## config.mk

```make
export PLATFORM = asap7
export DESIGN_NAME = mem_access_unit_flat
export DESIGN_NICKNAME = d
export VERILOG_FILES = /design/src/rtl/mem_access_unit_if.sv /design/src/rtl/mem_access_unit.sv /design/src/flat_wrapper.sv
export SDC_FILE = /design/constraint.sdc
export NUM_CORES = 1
export LEC_CHECK = 0
export BUFFER_PORTS_ARGS = -buffer_cell BUFx4_ASAP7_75t_R
export CAP_MARGIN = 0
export CORE_MARGIN = 2
export CORE_UTILIZATION = 45
export CORNER = BC
export CTS_BUF_LIST = BUFx8_ASAP7_75t_R
export CTS_CLUSTER_DIAMETER = 25
export DETAILED_ROUTE_END_ITERATION = 12
export PLACE_DENSITY = 0.7
export SYNTH_ARGS = -nofsm -noshare
export SYNTH_HDL_FRONTEND = slang
export SYNTH_SLANG_ARGS = --single-unit
```

## constraint.sdc

```tcl
# times in ps, capacitances in fF
create_clock -name clk -period 262 [get_ports clk]
set_clock_uncertainty 15 [all_clocks]
set_input_delay 26.2 -clock clk [delete_from_list [all_inputs] [get_ports clk]]
set_output_delay 26.2 -clock clk [all_outputs]
set_load 10 [all_outputs]
```

## src/rtl/mem_access_unit_if.sv

```systemverilog
// Request/response and word-memory signals shared by the load/store front end,
// its requester and the word-wide data memory.
interface mem_access_unit_if;
    logic        req_valid;
    logic        req_ready;
    logic        req_store;
    logic [2:0]  req_funct3;
    logic [31:0] req_addr;
    logic [31:0] req_wdata;
    logic        resp_valid;
    logic [31:0] resp_data;
    logic        resp_err;
    logic [31:0] mem_addr;
    logic [31:0] mem_wdata;
    logic        mem_we;
    logic [31:0] mem_rdata;

    // slave is the load/store unit; master is the requester plus the memory behind it
    modport slave (
        input  req_valid, req_store, req_funct3, req_addr, req_wdata, mem_rdata,
        output req_ready, resp_valid, resp_data, resp_err, mem_addr, mem_wdata, mem_we
    );

    modport master (
        output req_valid, req_store, req_funct3, req_addr, req_wdata, mem_rdata,
        input  req_ready, resp_valid, resp_data, resp_err, mem_addr, mem_wdata, mem_we
    );
endinterface

```

## src/rtl/mem_access_unit.sv

```systemverilog
// Load/store front end for a word-wide data memory: RV32I byte/half/word accesses,
// sub-word stores by read-modify-write, misaligned or illegal requests rejected.
module mem_access_unit #(
    parameter int READ_LATENCY = 2
) (
    input  logic             clk,
    input  logic             rst_n,
    input  logic             clk_enable,
    mem_access_unit_if.slave bus
);
    typedef enum logic [1:0] {IDLE, READ, WRITE, RESP} state_t;

    state_t      state_q, state_d;
    logic [2:0]  cnt_q;
    logic        store_q;
    logic [2:0]  funct3_q;
    logic [1:0]  lane_q;
    logic [15:0] wdata_q;
    logic [31:0] mem_addr_q;
    logic [31:0] mem_wdata_q;
    logic [31:0] resp_data_q;
    logic        resp_err_q;
    logic        req_err;
    logic        req_sw;

    function automatic logic [31:0] load_extend(input logic [2:0]  funct3,
                                                input logic [1:0]  lane,
                                                input logic [31:0] word);
        logic [31:0] shifted;
        logic [7:0]  b;
        logic [15:0] h;
        shifted = word >> {lane, 3'b000};
        b       = shifted[7:0];
        h       = lane[1] ? word[31:16] : word[15:0];
        case (funct3)
            3'b000:  return {{24{b[7]}}, b};
            3'b100:  return {24'b0, b};
            3'b001:  return {{16{h[15]}}, h};
            3'b101:  return {16'b0, h};
            default: return word;
        endcase
    endfunction

    function automatic logic [31:0] store_merge(input logic        half,
                                                input logic [1:0]  lane,
                                                input logic [15:0] wdata,
                                                input logic [31:0] word);
        logic [31:0] mask;
        logic [31:0] data;
        if (half) begin
            mask = 32'h0000_FFFF << {lane[1], 4'b0000};
            data = {16'b0, wdata} << {lane[1], 4'b0000};
        end else begin
            mask = 32'h0000_00FF << {lane, 3'b000};
            data = {24'b0, wdata[7:0]} << {lane, 3'b000};
        end
        return (word & ~mask) | data;
    endfunction

    // NOTE: each always_comb output is given a default first, so no path can infer a latch.
    always_comb begin
        req_err = 1'b0;
        case (bus.req_funct3)
            3'b000, 3'b100: req_err = 1'b0;
            3'b001, 3'b101: req_err = bus.req_addr[0];
            3'b010:         req_err = |bus.req_addr[1:0];
            default:        req_err = 1'b1;
        endcase
    end

    assign req_sw = bus.req_store && (bus.req_funct3 == 3'b010);

    always_comb begin
        state_d = state_q;
        case (state_q)
            IDLE: begin
                if (bus.req_valid) begin
                    if (req_err)     state_d = RESP;
                    else if (req_sw) state_d = WRITE;
                    else             state_d = READ;
                end
            end
            READ:    if (cnt_q == 3'd1) state_d = store_q ? WRITE : RESP;
            WRITE:   state_d = RESP;
            RESP:    state_d = IDLE;
            default: state_d = IDLE;
        endcase
    end

    // NOTE: registers use non-blocking assignment so every flop samples pre-edge values.
    always_ff @(posedge clk or negedge rst_n) begin
        if (!rst_n) begin
            state_q <= IDLE;
        end else if (clk_enable) begin
            state_q <= state_d;
        end
    end

    always_ff @(posedge clk or negedge rst_n) begin
        if (!rst_n) begin
            cnt_q       <= '0;
            store_q     <= 1'b0;
            funct3_q    <= '0;
            lane_q      <= '0;
            wdata_q     <= '0;
            mem_addr_q  <= '0;
            mem_wdata_q <= '0;
            resp_data_q <= '0;
            resp_err_q  <= 1'b0;
        end else if (clk_enable) begin
            case (state_q)
                IDLE: begin
                    if (bus.req_valid) begin
                        store_q     <= bus.req_store;
                        funct3_q    <= bus.req_funct3;
                        lane_q      <= bus.req_addr[1:0];
                        wdata_q     <= bus.req_wdata[15:0];
                        resp_data_q <= '0;
                        resp_err_q  <= req_err;
                        // Rejected requests leave the memory-side registers untouched
                        if (!req_err) begin
                            mem_addr_q <= {bus.req_addr[31:2], 2'b00};
                            cnt_q      <= 3'(READ_LATENCY);
                            if (req_sw) mem_wdata_q <= bus.req_wdata;
                        end
                    end
                end
                READ: begin
                    cnt_q <= cnt_q - 3'd1;
                    if (cnt_q == 3'd1) begin
                        if (store_q) mem_wdata_q <= store_merge(funct3_q[0], lane_q, wdata_q, bus.mem_rdata);
                        else         resp_data_q <= load_extend(funct3_q, lane_q, bus.mem_rdata);
                    end
                end
                RESP: begin
                    resp_data_q <= '0;
                    resp_err_q  <= 1'b0;
                end
                default: ;
            endcase
        end
    end

    assign bus.req_ready  = (state_q == IDLE);
    assign bus.mem_we     = (state_q == WRITE);
    assign bus.resp_valid = (state_q == RESP);
    assign bus.resp_data  = resp_data_q;
    assign bus.resp_err   = resp_err_q;
    assign bus.mem_addr   = mem_addr_q;
    assign bus.mem_wdata  = mem_wdata_q;
endmodule

```

## src/flat_wrapper.sv

```systemverilog
// flat-port wrapper written by rule: the top's interface ports become plain ports
module mem_access_unit_flat 
#(
    parameter int READ_LATENCY = 2
)
  (clk, rst_n, clk_enable, bus_req_valid, bus_req_store, bus_req_funct3, bus_req_addr, bus_req_wdata, bus_mem_rdata, bus_req_ready, bus_resp_valid, bus_resp_data, bus_resp_err, bus_mem_addr, bus_mem_wdata, bus_mem_we);
  mem_access_unit_if bus_i ();
  input  logic clk;
  input  logic rst_n;
  input  logic clk_enable;
  input wire logic [$bits(bus_i.req_valid)-1:0] bus_req_valid;
  input wire logic [$bits(bus_i.req_store)-1:0] bus_req_store;
  input wire logic [$bits(bus_i.req_funct3)-1:0] bus_req_funct3;
  input wire logic [$bits(bus_i.req_addr)-1:0] bus_req_addr;
  input wire logic [$bits(bus_i.req_wdata)-1:0] bus_req_wdata;
  input wire logic [$bits(bus_i.mem_rdata)-1:0] bus_mem_rdata;
  output wire logic [$bits(bus_i.req_ready)-1:0] bus_req_ready;
  output wire logic [$bits(bus_i.resp_valid)-1:0] bus_resp_valid;
  output wire logic [$bits(bus_i.resp_data)-1:0] bus_resp_data;
  output wire logic [$bits(bus_i.resp_err)-1:0] bus_resp_err;
  output wire logic [$bits(bus_i.mem_addr)-1:0] bus_mem_addr;
  output wire logic [$bits(bus_i.mem_wdata)-1:0] bus_mem_wdata;
  output wire logic [$bits(bus_i.mem_we)-1:0] bus_mem_we;
  assign bus_i.req_valid = bus_req_valid;
  assign bus_i.req_store = bus_req_store;
  assign bus_i.req_funct3 = bus_req_funct3;
  assign bus_i.req_addr = bus_req_addr;
  assign bus_i.req_wdata = bus_req_wdata;
  assign bus_i.mem_rdata = bus_mem_rdata;
  assign bus_req_ready = bus_i.req_ready;
  assign bus_resp_valid = bus_i.resp_valid;
  assign bus_resp_data = bus_i.resp_data;
  assign bus_resp_err = bus_i.resp_err;
  assign bus_mem_addr = bus_i.mem_addr;
  assign bus_mem_wdata = bus_i.mem_wdata;
  assign bus_mem_we = bus_i.mem_we;
  mem_access_unit #(.READ_LATENCY(READ_LATENCY)) u_core (.clk(clk), .rst_n(rst_n), .clk_enable(clk_enable), .bus(bus_i));
endmodule
```

[Word level (Yosys, flattened, before mapping)]
Index checks and enable logic that the tools add are counted.
W data, S select, Z words.
Storage, ports and cells
  bits in registers: 122
  input port bits: 104
  output and inout port bits: 100
  word-level logic and storage cells: 88
Cells by class
  add/subtract/negate cells: 1
  equality and inequality tests: 17
  shift operators: 5
  multiplexer cells: 34
  bitwise operators: 4
  reduce and logical (&&, ||, !) cells: 17
Operators by type and width (number)
  $mux W32: 18
  $pmux W32 S4: 1
  $pmux W32 S3: 1
  $pmux W32 S2: 1
  $and A32 B32 Y32: 1
  $not A32 Y32: 1
  $or A32 B32 Y32: 1
  $shl A16 B5 Y32: 1
  $shl A16 B5 Y32 const A: 1
  $shl A8 B5 Y32: 1
  $shl A8 B5 Y32 const A: 1
  $shr A32 B5 Y8: 1
  $mux W16: 1
  $eq A3 B3 Y1 const B: 4
  $eq A3 B1 Y1 const B: 3
  $reduce_and A3 Y1: 3
  $mux W2: 4
  $pmux W2 S4: 1
  $reduce_and A4 Y1: 2
  $reduce_and A7 Y1: 1
  $logic_not A3 Y1: 2
  $mux W3: 2
  $ne A2 B1 Y1 const B: 3
  $ne A2 B2 Y1 const B: 3
  15 further kinds: 20

[Depth between registers and ports, before layout]
Gate-level depths: netlist of the first run.
  word-level depth: 12
  depth in mapped cells: 9
  depth with buffers taken out: 6

[Worst setup path before layout of the first run]
No wires, ideal clock.
  path type: reg2reg
  start: register u_core.state_q[1]
  end: register u_core.mem_wdata_q[29] (netlist: u_core.bus.mem_wdata[29])
  library setup time: 15.3 ps
  arrival: 192.5 ps
  data required time: 231.7 ps
  setup slack: 39.2 ps
  stages on the path, launching flop included: 8
  buffers on the path: 1
  clock period less this slack: 222.8 ps
  cell sequence: DFFASRHQNx1 > NAND2x2 > INVx3 > OA21x2 > AO21x2 > BUFx2 > OR3x1 > OAI21x1
Between the ends
  word-level cells in the longest chain between the ends: 3
  elaborated cells between the ends (all ways): 10
  those cells by class: 6 x eq/ne; 1 x mux; 3 x reduce/logical
Ends and longest elaborated chain
  start: declaration: line mem_access_unit.sv:13  | state_t state_q, state_d;
  start signal: assignment: line mem_access_unit.sv:95  | state_q <= state_d;
  $logic_not A2 Y1 *
  named net bus_req_ready: line flat_wrapper.sv:17  | output wire logic [$bits(bus_i.req_ready)-1:0] bus_req_ready;
  $ne A2 B1 Y1 (no line) (tied with other cells)
  $reduce_and A7 Y1 (no line)
  end signal: assignment: line mem_access_unit.sv:124  | if (req_sw) mem_wdata_q <= bus.req_wdata;
  end signal: assignment: line mem_access_unit.sv:131  | if (store_q) mem_wdata_q <= store_merge(funct3_q[0], lane_q, wdata_q, bus.mem_rdata);
  end: declaration: line mem_access_unit.sv:20  | logic [31:0] mem_wdata_q;
The timed path passes the listed nets; every way through them passes the cells marked *.
A chain may end at the register's enable or synchronous reset.

[Worst setup path in the final report of the first run]
  start: register u_core.state_q[1]
  end: register u_core.mem_wdata_q[26] (netlist: u_core.bus.mem_wdata[26])
Between the ends
  word-level cells in the longest chain between the ends: 3
  elaborated cells between the ends (all ways): 10
  those cells by class: 6 x eq/ne; 1 x mux; 3 x reduce/logical
Ends and longest elaborated chain
  $eq A2 B1 Y1 or $logic_not A2 Y1 (tied branches)
  $ne A2 B1 Y1 (no line) (tied with other cells)
  $reduce_and A7 Y1 (no line)
Several ways; a longest one is shown, not always the timed one.

==> flow_summary_export.csv, run 1 <==
group,metric,value,unit
outcome,status,"finished clean",
pwr,leakagePower,77.8,nW
cells_and_area,area_delta_synth_final,38.7,%
placed_design,pre_cts_ws,11.1,ps
clock_tree,cts_resized,0,
floorplan,initial_core_util,46.0,%
worst_setup_path,start_kind,"flop",
routing,post-route-drc-count,0,
clock_tree,cts_sinks,122,
worst_setup_path,required,279,ps
floorplan,die_h,19.4,microns
cells_and_area,diodes,0,
cells_and_area,layout-drive-gt1-share,44.3,%
timing,fin_crit,252,ps
clock_tree,clkLatencyLatePin,49,ps
cells_and_area,multi_input_area,48.8,sq um
clock_tree,htree_levels,4,
run,maxCapViolCount,0,
global_routing,grt_pass1_vias,8526,
global_routing,grt_start_max_net_pins,42,
timing,fin_tns_setup,0,ps
clock_tree,cts_tree,"built",
floorplan,coreArea,231,sq um
worst_setup_path,critical_path_class,"reg2reg",
floorplan,num_rows,56,
placed_design,gp_congestion,0.598,
logic_synthesis,synthCells,797,
floorplan,die_area,375,sq um
timing,rsz0062_at_grt,"no",
floorplan,chipWidth,19.4,microns
logic_synthesis,ys.flop_type,"DFFASRHQNx1",
clock_tree,clkTransAtPathRegs,13,ps
global_routing,grt_pass1_wl,4630,microns
routing,viasPerCell,6.82,
floorplan,ios,204,
routing,drt-wirelength-per-cell,2.28,microns
timing,drv_slew,0,
logic_synthesis,ys.warnings.count,1,
clock_tree,clockRootBuffer,"BUFx8",
worst_setup_path,endpoint_kind,"flop",
clock_tree,clk_path_buf_depth,2,
worst_setup_path,cp_max_fo,32,
pwr,cellPowerDensity,34800,nW/um^2
routing,num_vias,9271,
routing,drt_iter0_drc,255,
logic_synthesis,syn_area,106,sq um
global_routing,gr-usage-all-layers,9.81,%
placed_design,io_buffers,201,
logic_synthesis,yosys.cell_types.count,38,
worst_setup_path,critPathArrivalTime,269,ps
timing,fmax,3970,MHz
global_routing,grt_overflow_total,0,
logic_synthesis,ys_seq_area_share,43.5,%
timing,finalCritPeriodShare,96.1,%
logic_synthesis,ys_top_cells_by_area,"DFFASRHQNx1 (44%), AO21x1 (9.6%), INVx1 (5.1%)",
cells_and_area,seq_area,46.2,sq um
routing,drt_first_pass_iters,3,
logic_synthesis,synth_top_cell_area_share,43.5,%
worst_hold_path,hold_path_class,"in2reg",
timing,relSlewSlack,46.9,%
cells_and_area,post-route-util,63.8,%
logic_synthesis,async_flop_share,100,%
cells_and_area,num-fill-cells,1305,
placed_design,hpwl,2330,microns
routing,ant_nets,0,
timing,tightest_slew,170,ps
timing,setup_viol,0,
logic_synthesis,yosysTopAreaCell,"DFFASRHQNx1",
logic_synthesis,avgSynthCellArea,0.133,sq um
timing,finalHoldViolCount,0,
clock_tree,cts_made_buffers,17,
cells_and_area,fin_nets,1338,
pwr,ir_drop,13.8,mV
routing,routed_wl,3100,microns
timing,finalWorstSetupSlack,10.3,ps
logic_synthesis,ys_ff_latch,122,
==> per-layer routing <==
layer  wire length, microns  share of wire (%)  GRT usage [%]
M2                     1040                 34           21.3
M3                     1510                 49           19.8
M4                      325                 10           2.88
M5                      219                7.1           3.96
M6                        0                  0              0
M7                        0                  0              0
==> worst paths after layout <==
kind | from | end | slack (ps) | cells after the start
setup reg to reg | u_core.state_q[1]$_DFFE_PN0P_ | u_core.bus.mem_wdata[26]$_DFFE_PN0P_ | 10 | 6
hold reg to reg | u_core.bus.mem_wdata[27]$_DFFE_PN0P_ | u_core.bus.mem_wdata[27]$_DFFE_PN0P_ | 23 | 1
setup / recovery | u_core.state_q[1]$_DFFE_PN0P_ | u_core.bus.mem_wdata[26]$_DFFE_PN0P_ | 10 | 6
hold / removal | bus_mem_rdata[10] | u_core.bus.resp_data[10]$_DFFE_PN0P_ | 1 | 3
min in group asynchronous | rst_n | u_core.bus.mem_wdata[22]$_DFFE_PN0P_ | 12 | 4
max in group asynchronous | rst_n | u_core.bus.resp_data[7]$_DFFE_PN0P_ | 161 | 4
==> metrics by stage <==
step                hold WS, ps  area, sq um  power (mW)  cells
finish                     1.26          147        5.13   1359
global route              0.288          147        5.28   1359
CTS                      0.0317          146        5.12   1347
detailed placement         23.2          133        4.42   1197
global placement           23.3          133        4.40   1197
floorplan                 -5.70          112        3.80    919
==> registers in the layout, summed over array words and instances (netlist names), 2 cells and up <==
name	cells
u_core.bus.resp_data	32
u_core.wdata_q	16
u_core.state_q	2
u_core.funct3_q	3
u_core.bus.mem_addr	30
u_core.lane_q	2
u_core.cnt_q	3
u_core.bus.mem_wdata	32
==> cells in the mapped netlist (11+ instances only) <==
cell         instances
AO22x1              16
AO32x1              31
BUFx2               42
AND2x2              59
DFFASRHQNx1        122
OA211x2             29
OAI21x1             19
NAND2x1             27
OA21x2              31
INVx1              125
AO21x1             117
NOR2x1              42
OR4x1               11
OR3x1               25
AO21x2              15
==> kinds of logic after synthesis <==
family / share of synthesized area, %
other: 0.0823
AOI/OAI and AO/OA: 29.6
and+or+nand+nor: 16.4
buffers and inverters: 10.4
DFF: 43.5
==> cell usage in the layout (no fill, tap or decap), types with 2 or more instances in the layout <==
master / Yosys / routed
BUFx4: 0 / 201
BUFx2: 42 / 129
INVx1: 125 / 126
DFFASRHQNx1: 122 / 122
TIEHIx1: 1 / 122
AO21x1: 117 / 117
AND2x2: 59 / 59
NOR2x1: 42 / 42
OA21x2: 31 / 31
AO32x1: 31 / 31
OA211x2: 29 / 29
NAND2x1: 27 / 27
OR3x1: 25 / 25
BUFx3: 10 / 20
OAI21x1: 19 / 19
BUFx8: 0 / 17
AO22x1: 16 / 16
AO21x2: 15 / 15
OR4x1: 11 / 11
OAI22x1: 10 / 10
OR2x2: 10 / 10
AOI21x1: 10 / 10
BUFx6f: 9 / 9
AND3x1: 7 / 7
AO222x2: 7 / 7
INVx5: 0 / 5
INVx4: 0 / 4
NAND2x2: 3 / 3
AO221x1: 3 / 3
INVx3: 1 / 2
OA31x2: 2 / 2
AND4x1: 2 / 2
INVx2: 1 / 2
TIELOx1: 1 / 2
CKINVDCx6p67: 0 / 2
==> area by class of cell <==
| class | count | share of cell area [%] |
|---|---|---|
| clock buffer | 17 | 2.02 |
| timing repair buffer | 359 | 22.4 |
| tap | 112 | 2.22 |
| sequential | 122 | 31.4 |
| multi-input combinational | 483 | 33.1 |
| clock inverter | 15 | 1.39 |
| tie | 124 | 3.68 |
| inverter | 127 | 3.80 |
==> worst max-delay path, stage by stage (launching register included) <==
cell,delay (ps)
DFFASRHQNx1,62
NAND2x2,22
OAI21x1,9
OR4x1,39
BUFx3,32
OR3x1,34
OAI21x1,7
==> power by group <==
group | switching [mW] | total [mW] | internal, mW
combinational | 1.89 | 3.24 | 1.35
sequential | 0.196 | 1.22 | 1.02
clock | 0.337 | 0.669 | 0.332
==> timing repair <==
item,CTS,global route
hold buffers,118,11
endpoints found under the hold margin,126,17
endpoints found under the setup margin,0,6
setup buffers,0,1
(Power assumes the default switching activity.)
==> run 2, diff against run 1 <==
CORE_ASPECT_RATIO = 0.5   (was default)
HOLD_SLACK_MARGIN = 12.0   (was default)
==> flow_summary_export.csv, run 2 (synthesis results as in run 1) <==
group,metric,value,unit
outcome,status,"finished clean",
timing,fin_tns_setup,0,ps
floorplan,die_h,14.9,microns
placed_design,gp_congestion,0.596,
cells_and_area,layout-drive-gt1-share,48.1,%
timing,fmax,3980,MHz
worst_setup_path,slowest_stage,"DFFASRHQNx1",
pwr,ir_drop,18.6,mV
floorplan,num_rows,39,
cells_and_area,fin_nets,1433,
worst_setup_path,rr_worst_depth,6,
global_routing,grt_overflow_total,0,
worst_hold_path,min_from,"bus_mem_rdata[27]",
floorplan,chipWidth,25.7,microns
timing,tightest_slew,102,ps
clock_tree,clk_path_buf_depth,2,
placed_design,placed_cells,1168,
global_routing,grt_pass1_wl,4970,microns
timing,fin_crit,251,ps
floorplan,die_area,383,sq um
worst_setup_path,critical-path-top-delay-family,"compound AO/OA/AOI/OAI gates",
worst_setup_path,cp_max_fo,35,
clock_tree,cts_made_buffers,17,
worst_hold_path,hold_depth,4,
worst_setup_path,regToRegEndpoint,"u_core.cnt_q[2]$_DFFE_PN0P_",
clock_tree,clockRootBuffer,"BUFx8",
floorplan,ios,204,
routing,post-route-drc-count,0,
clock_tree,cts_tree,"built",
global_routing,gr-usage-all-layers,10.1,%
run,maxCapViolCount,0,
worst_setup_path,required,289,ps
cells_and_area,layout_common_cells,"BUFx2 (220), BUFx4 (202), INVx1 (127)",
timing,rsz0062_at_grt,"no",
cells_and_area,layout_commonest_cell,"BUFx2",
cells_and_area,area_delta_synth_final,43.5,%
worst_hold_path,hold_path_class,"in2reg",
routing,drt-wirelength-per-cell,2.30,microns
timing,finalHoldViolCount,0,
routing,routed_wl,3260,microns
worst_setup_path,critPathArrivalTime,279,ps
floorplan,initial_core_util,46.6,%
timing,relSlewSlack,68.1,%
timing,setup_viol,0,
worst_setup_path,slowest_delay,64,ps
worst_setup_path,critical_path_class,"reg2reg",
timing,finalCritPeriodShare,95.9,%
clock_tree,htree_levels,4,
worst_setup_path,timing.rr.start,"u_core.state_q[0]$_DFFE_PN0P_",
routing,drt_first_pass_iters,4,
clock_tree,clkTransAtPathRegs,11,ps
floorplan,coreArea,228,sq um
routing,drt_iter0_drc,321,
cells_and_area,diodes,0,
worst_setup_path,critPathBufInv,2,
placed_design,hpwl,2450,microns
worst_setup_path,r2r_slack,11,ps
clock_tree,cts_sinks,122,
worst_setup_path,start_kind,"flop",
worst_setup_path,cp-startpoint,"u_core.state_q[0]$_DFFE_PN0P_",
global_routing,grt_pass1_vias,9375,
pwr,leakagePower,81.8,nW
placed_design,io_buffers,201,
pwr,cellPowerDensity,34800,nW/um^2
routing,viasPerCell,6.99,
timing,drv_slew,0,
worst_setup_path,endpoint_kind,"flop",
global_routing,grt_start_max_net_pins,42,
worst_setup_path,crit_chain,"INVx2 -> AND2x2 -> BUFx4 -> OA211x2 -> OA21x2 -> AO21x1",
worst_hold_path,holdPathEnd,"u_core.bus.resp_data[27]$_DFFE_PN0P_",
routing,ant_nets,0,
clock_tree,clkLatencyLatePin,48,ps
cells_and_area,instances_no_fill,1419,
routing,num_vias,9914,
## run 2: cell types whose count changed in the layout (fill, tap and decap cells not counted), sizes merged
| cell | delta |
|---|---|
| CKINVDC | -3 |
| INV | -1 |
| BUF | +98 |
## run 2: how the worst max path moves through the flow
stage	slack, ps	to	cells after the start
6_report	11	u_core.cnt_q[2]$_DFFE_PN0P_	6
5_1_grt	5	u_core.cnt_q[2]$_DFFE_PN0P_	6
4_1_cts	12	u_core.cnt_q[2]$_DFFE_PN0P_	6
3_5_place_dp	-2	u_core.cnt_q[2]$_DFFE_PN0P_	6
3_3_place_gp	0.3	u_core.cnt_q[2]$_DFFE_PN0P_	6
2_1_floorplan	39	u_core.bus.mem_wdata[29]$_DFFE_PN0P_	7
## run 2: report_power, final
group | internal (mW) | total, mW | switching [mW]
Clock | 0.357 | 0.635 | 0.278
Combinational | 1.49 | 3.43 | 1.94
Sequential | 1.02 | 1.23 | 0.212
## run 2: through the flow
step | worst slack, ps | util, % | hold WS, ps | area, sq um | power [mW]
6_report | 10.8 | 66.9 | 14.0 | 152 | 5.30
5_1_grt | 4.82 | 66.9 | 12.3 | 152 | 5.45
4_1_cts | 12.4 | 66.9 | 12.0 | 152 | 5.29
3_5_place_dp | -2.29 | 58.0 | 22.0 | 132 | 4.44
3_3_place_gp | 0.270 | 58.0 | 21.7 | 132 | 4.41
2_1_floorplan | 39.2 | - | -5.70 | 112 | 3.80
## run 2: repair_timing
item                       4_1_cts  5_1_grt
resized for setup                2        0
setup buffers                    0        0
hold buffers                   220        0
hold endpoints to repair       149        0
setup endpoints to repair        1        0
## run 2: layout make-up
cell class | count | area (sq um)
inverter | 127 | 5.61
clock inverter | 11 | 0.671
tap | 78 | 2.27
tie | 124 | 5.42
fill | 1218 | 75.5
multi-input combinational | 483 | 48.8
timing repair buffer | 454 | 39.9
clock buffer | 20 | 3.50
sequential | 122 | 46.2
## run 2: layer usage
| metal | vias up | routed length (microns) | global-route usage [%] |
|---|---|---|---|
| M1 | 3651 | - | - |
| M2 | 5281 | 1100 | 21.1 |
| M3 | 811 | 1570 | 20.3 |
| M4 | 171 | 391 | 3.53 |
| M5 | 0 | 195 | 4.30 |
| M6 | 0 | 0 | 0 |
| M7 | - | 0 | 0 |
## run 2: tightest hold or removal path: stages
cell	delay [ps]
BUFx2	10
BUFx4	19
AO21x1	15
AO32x1	18
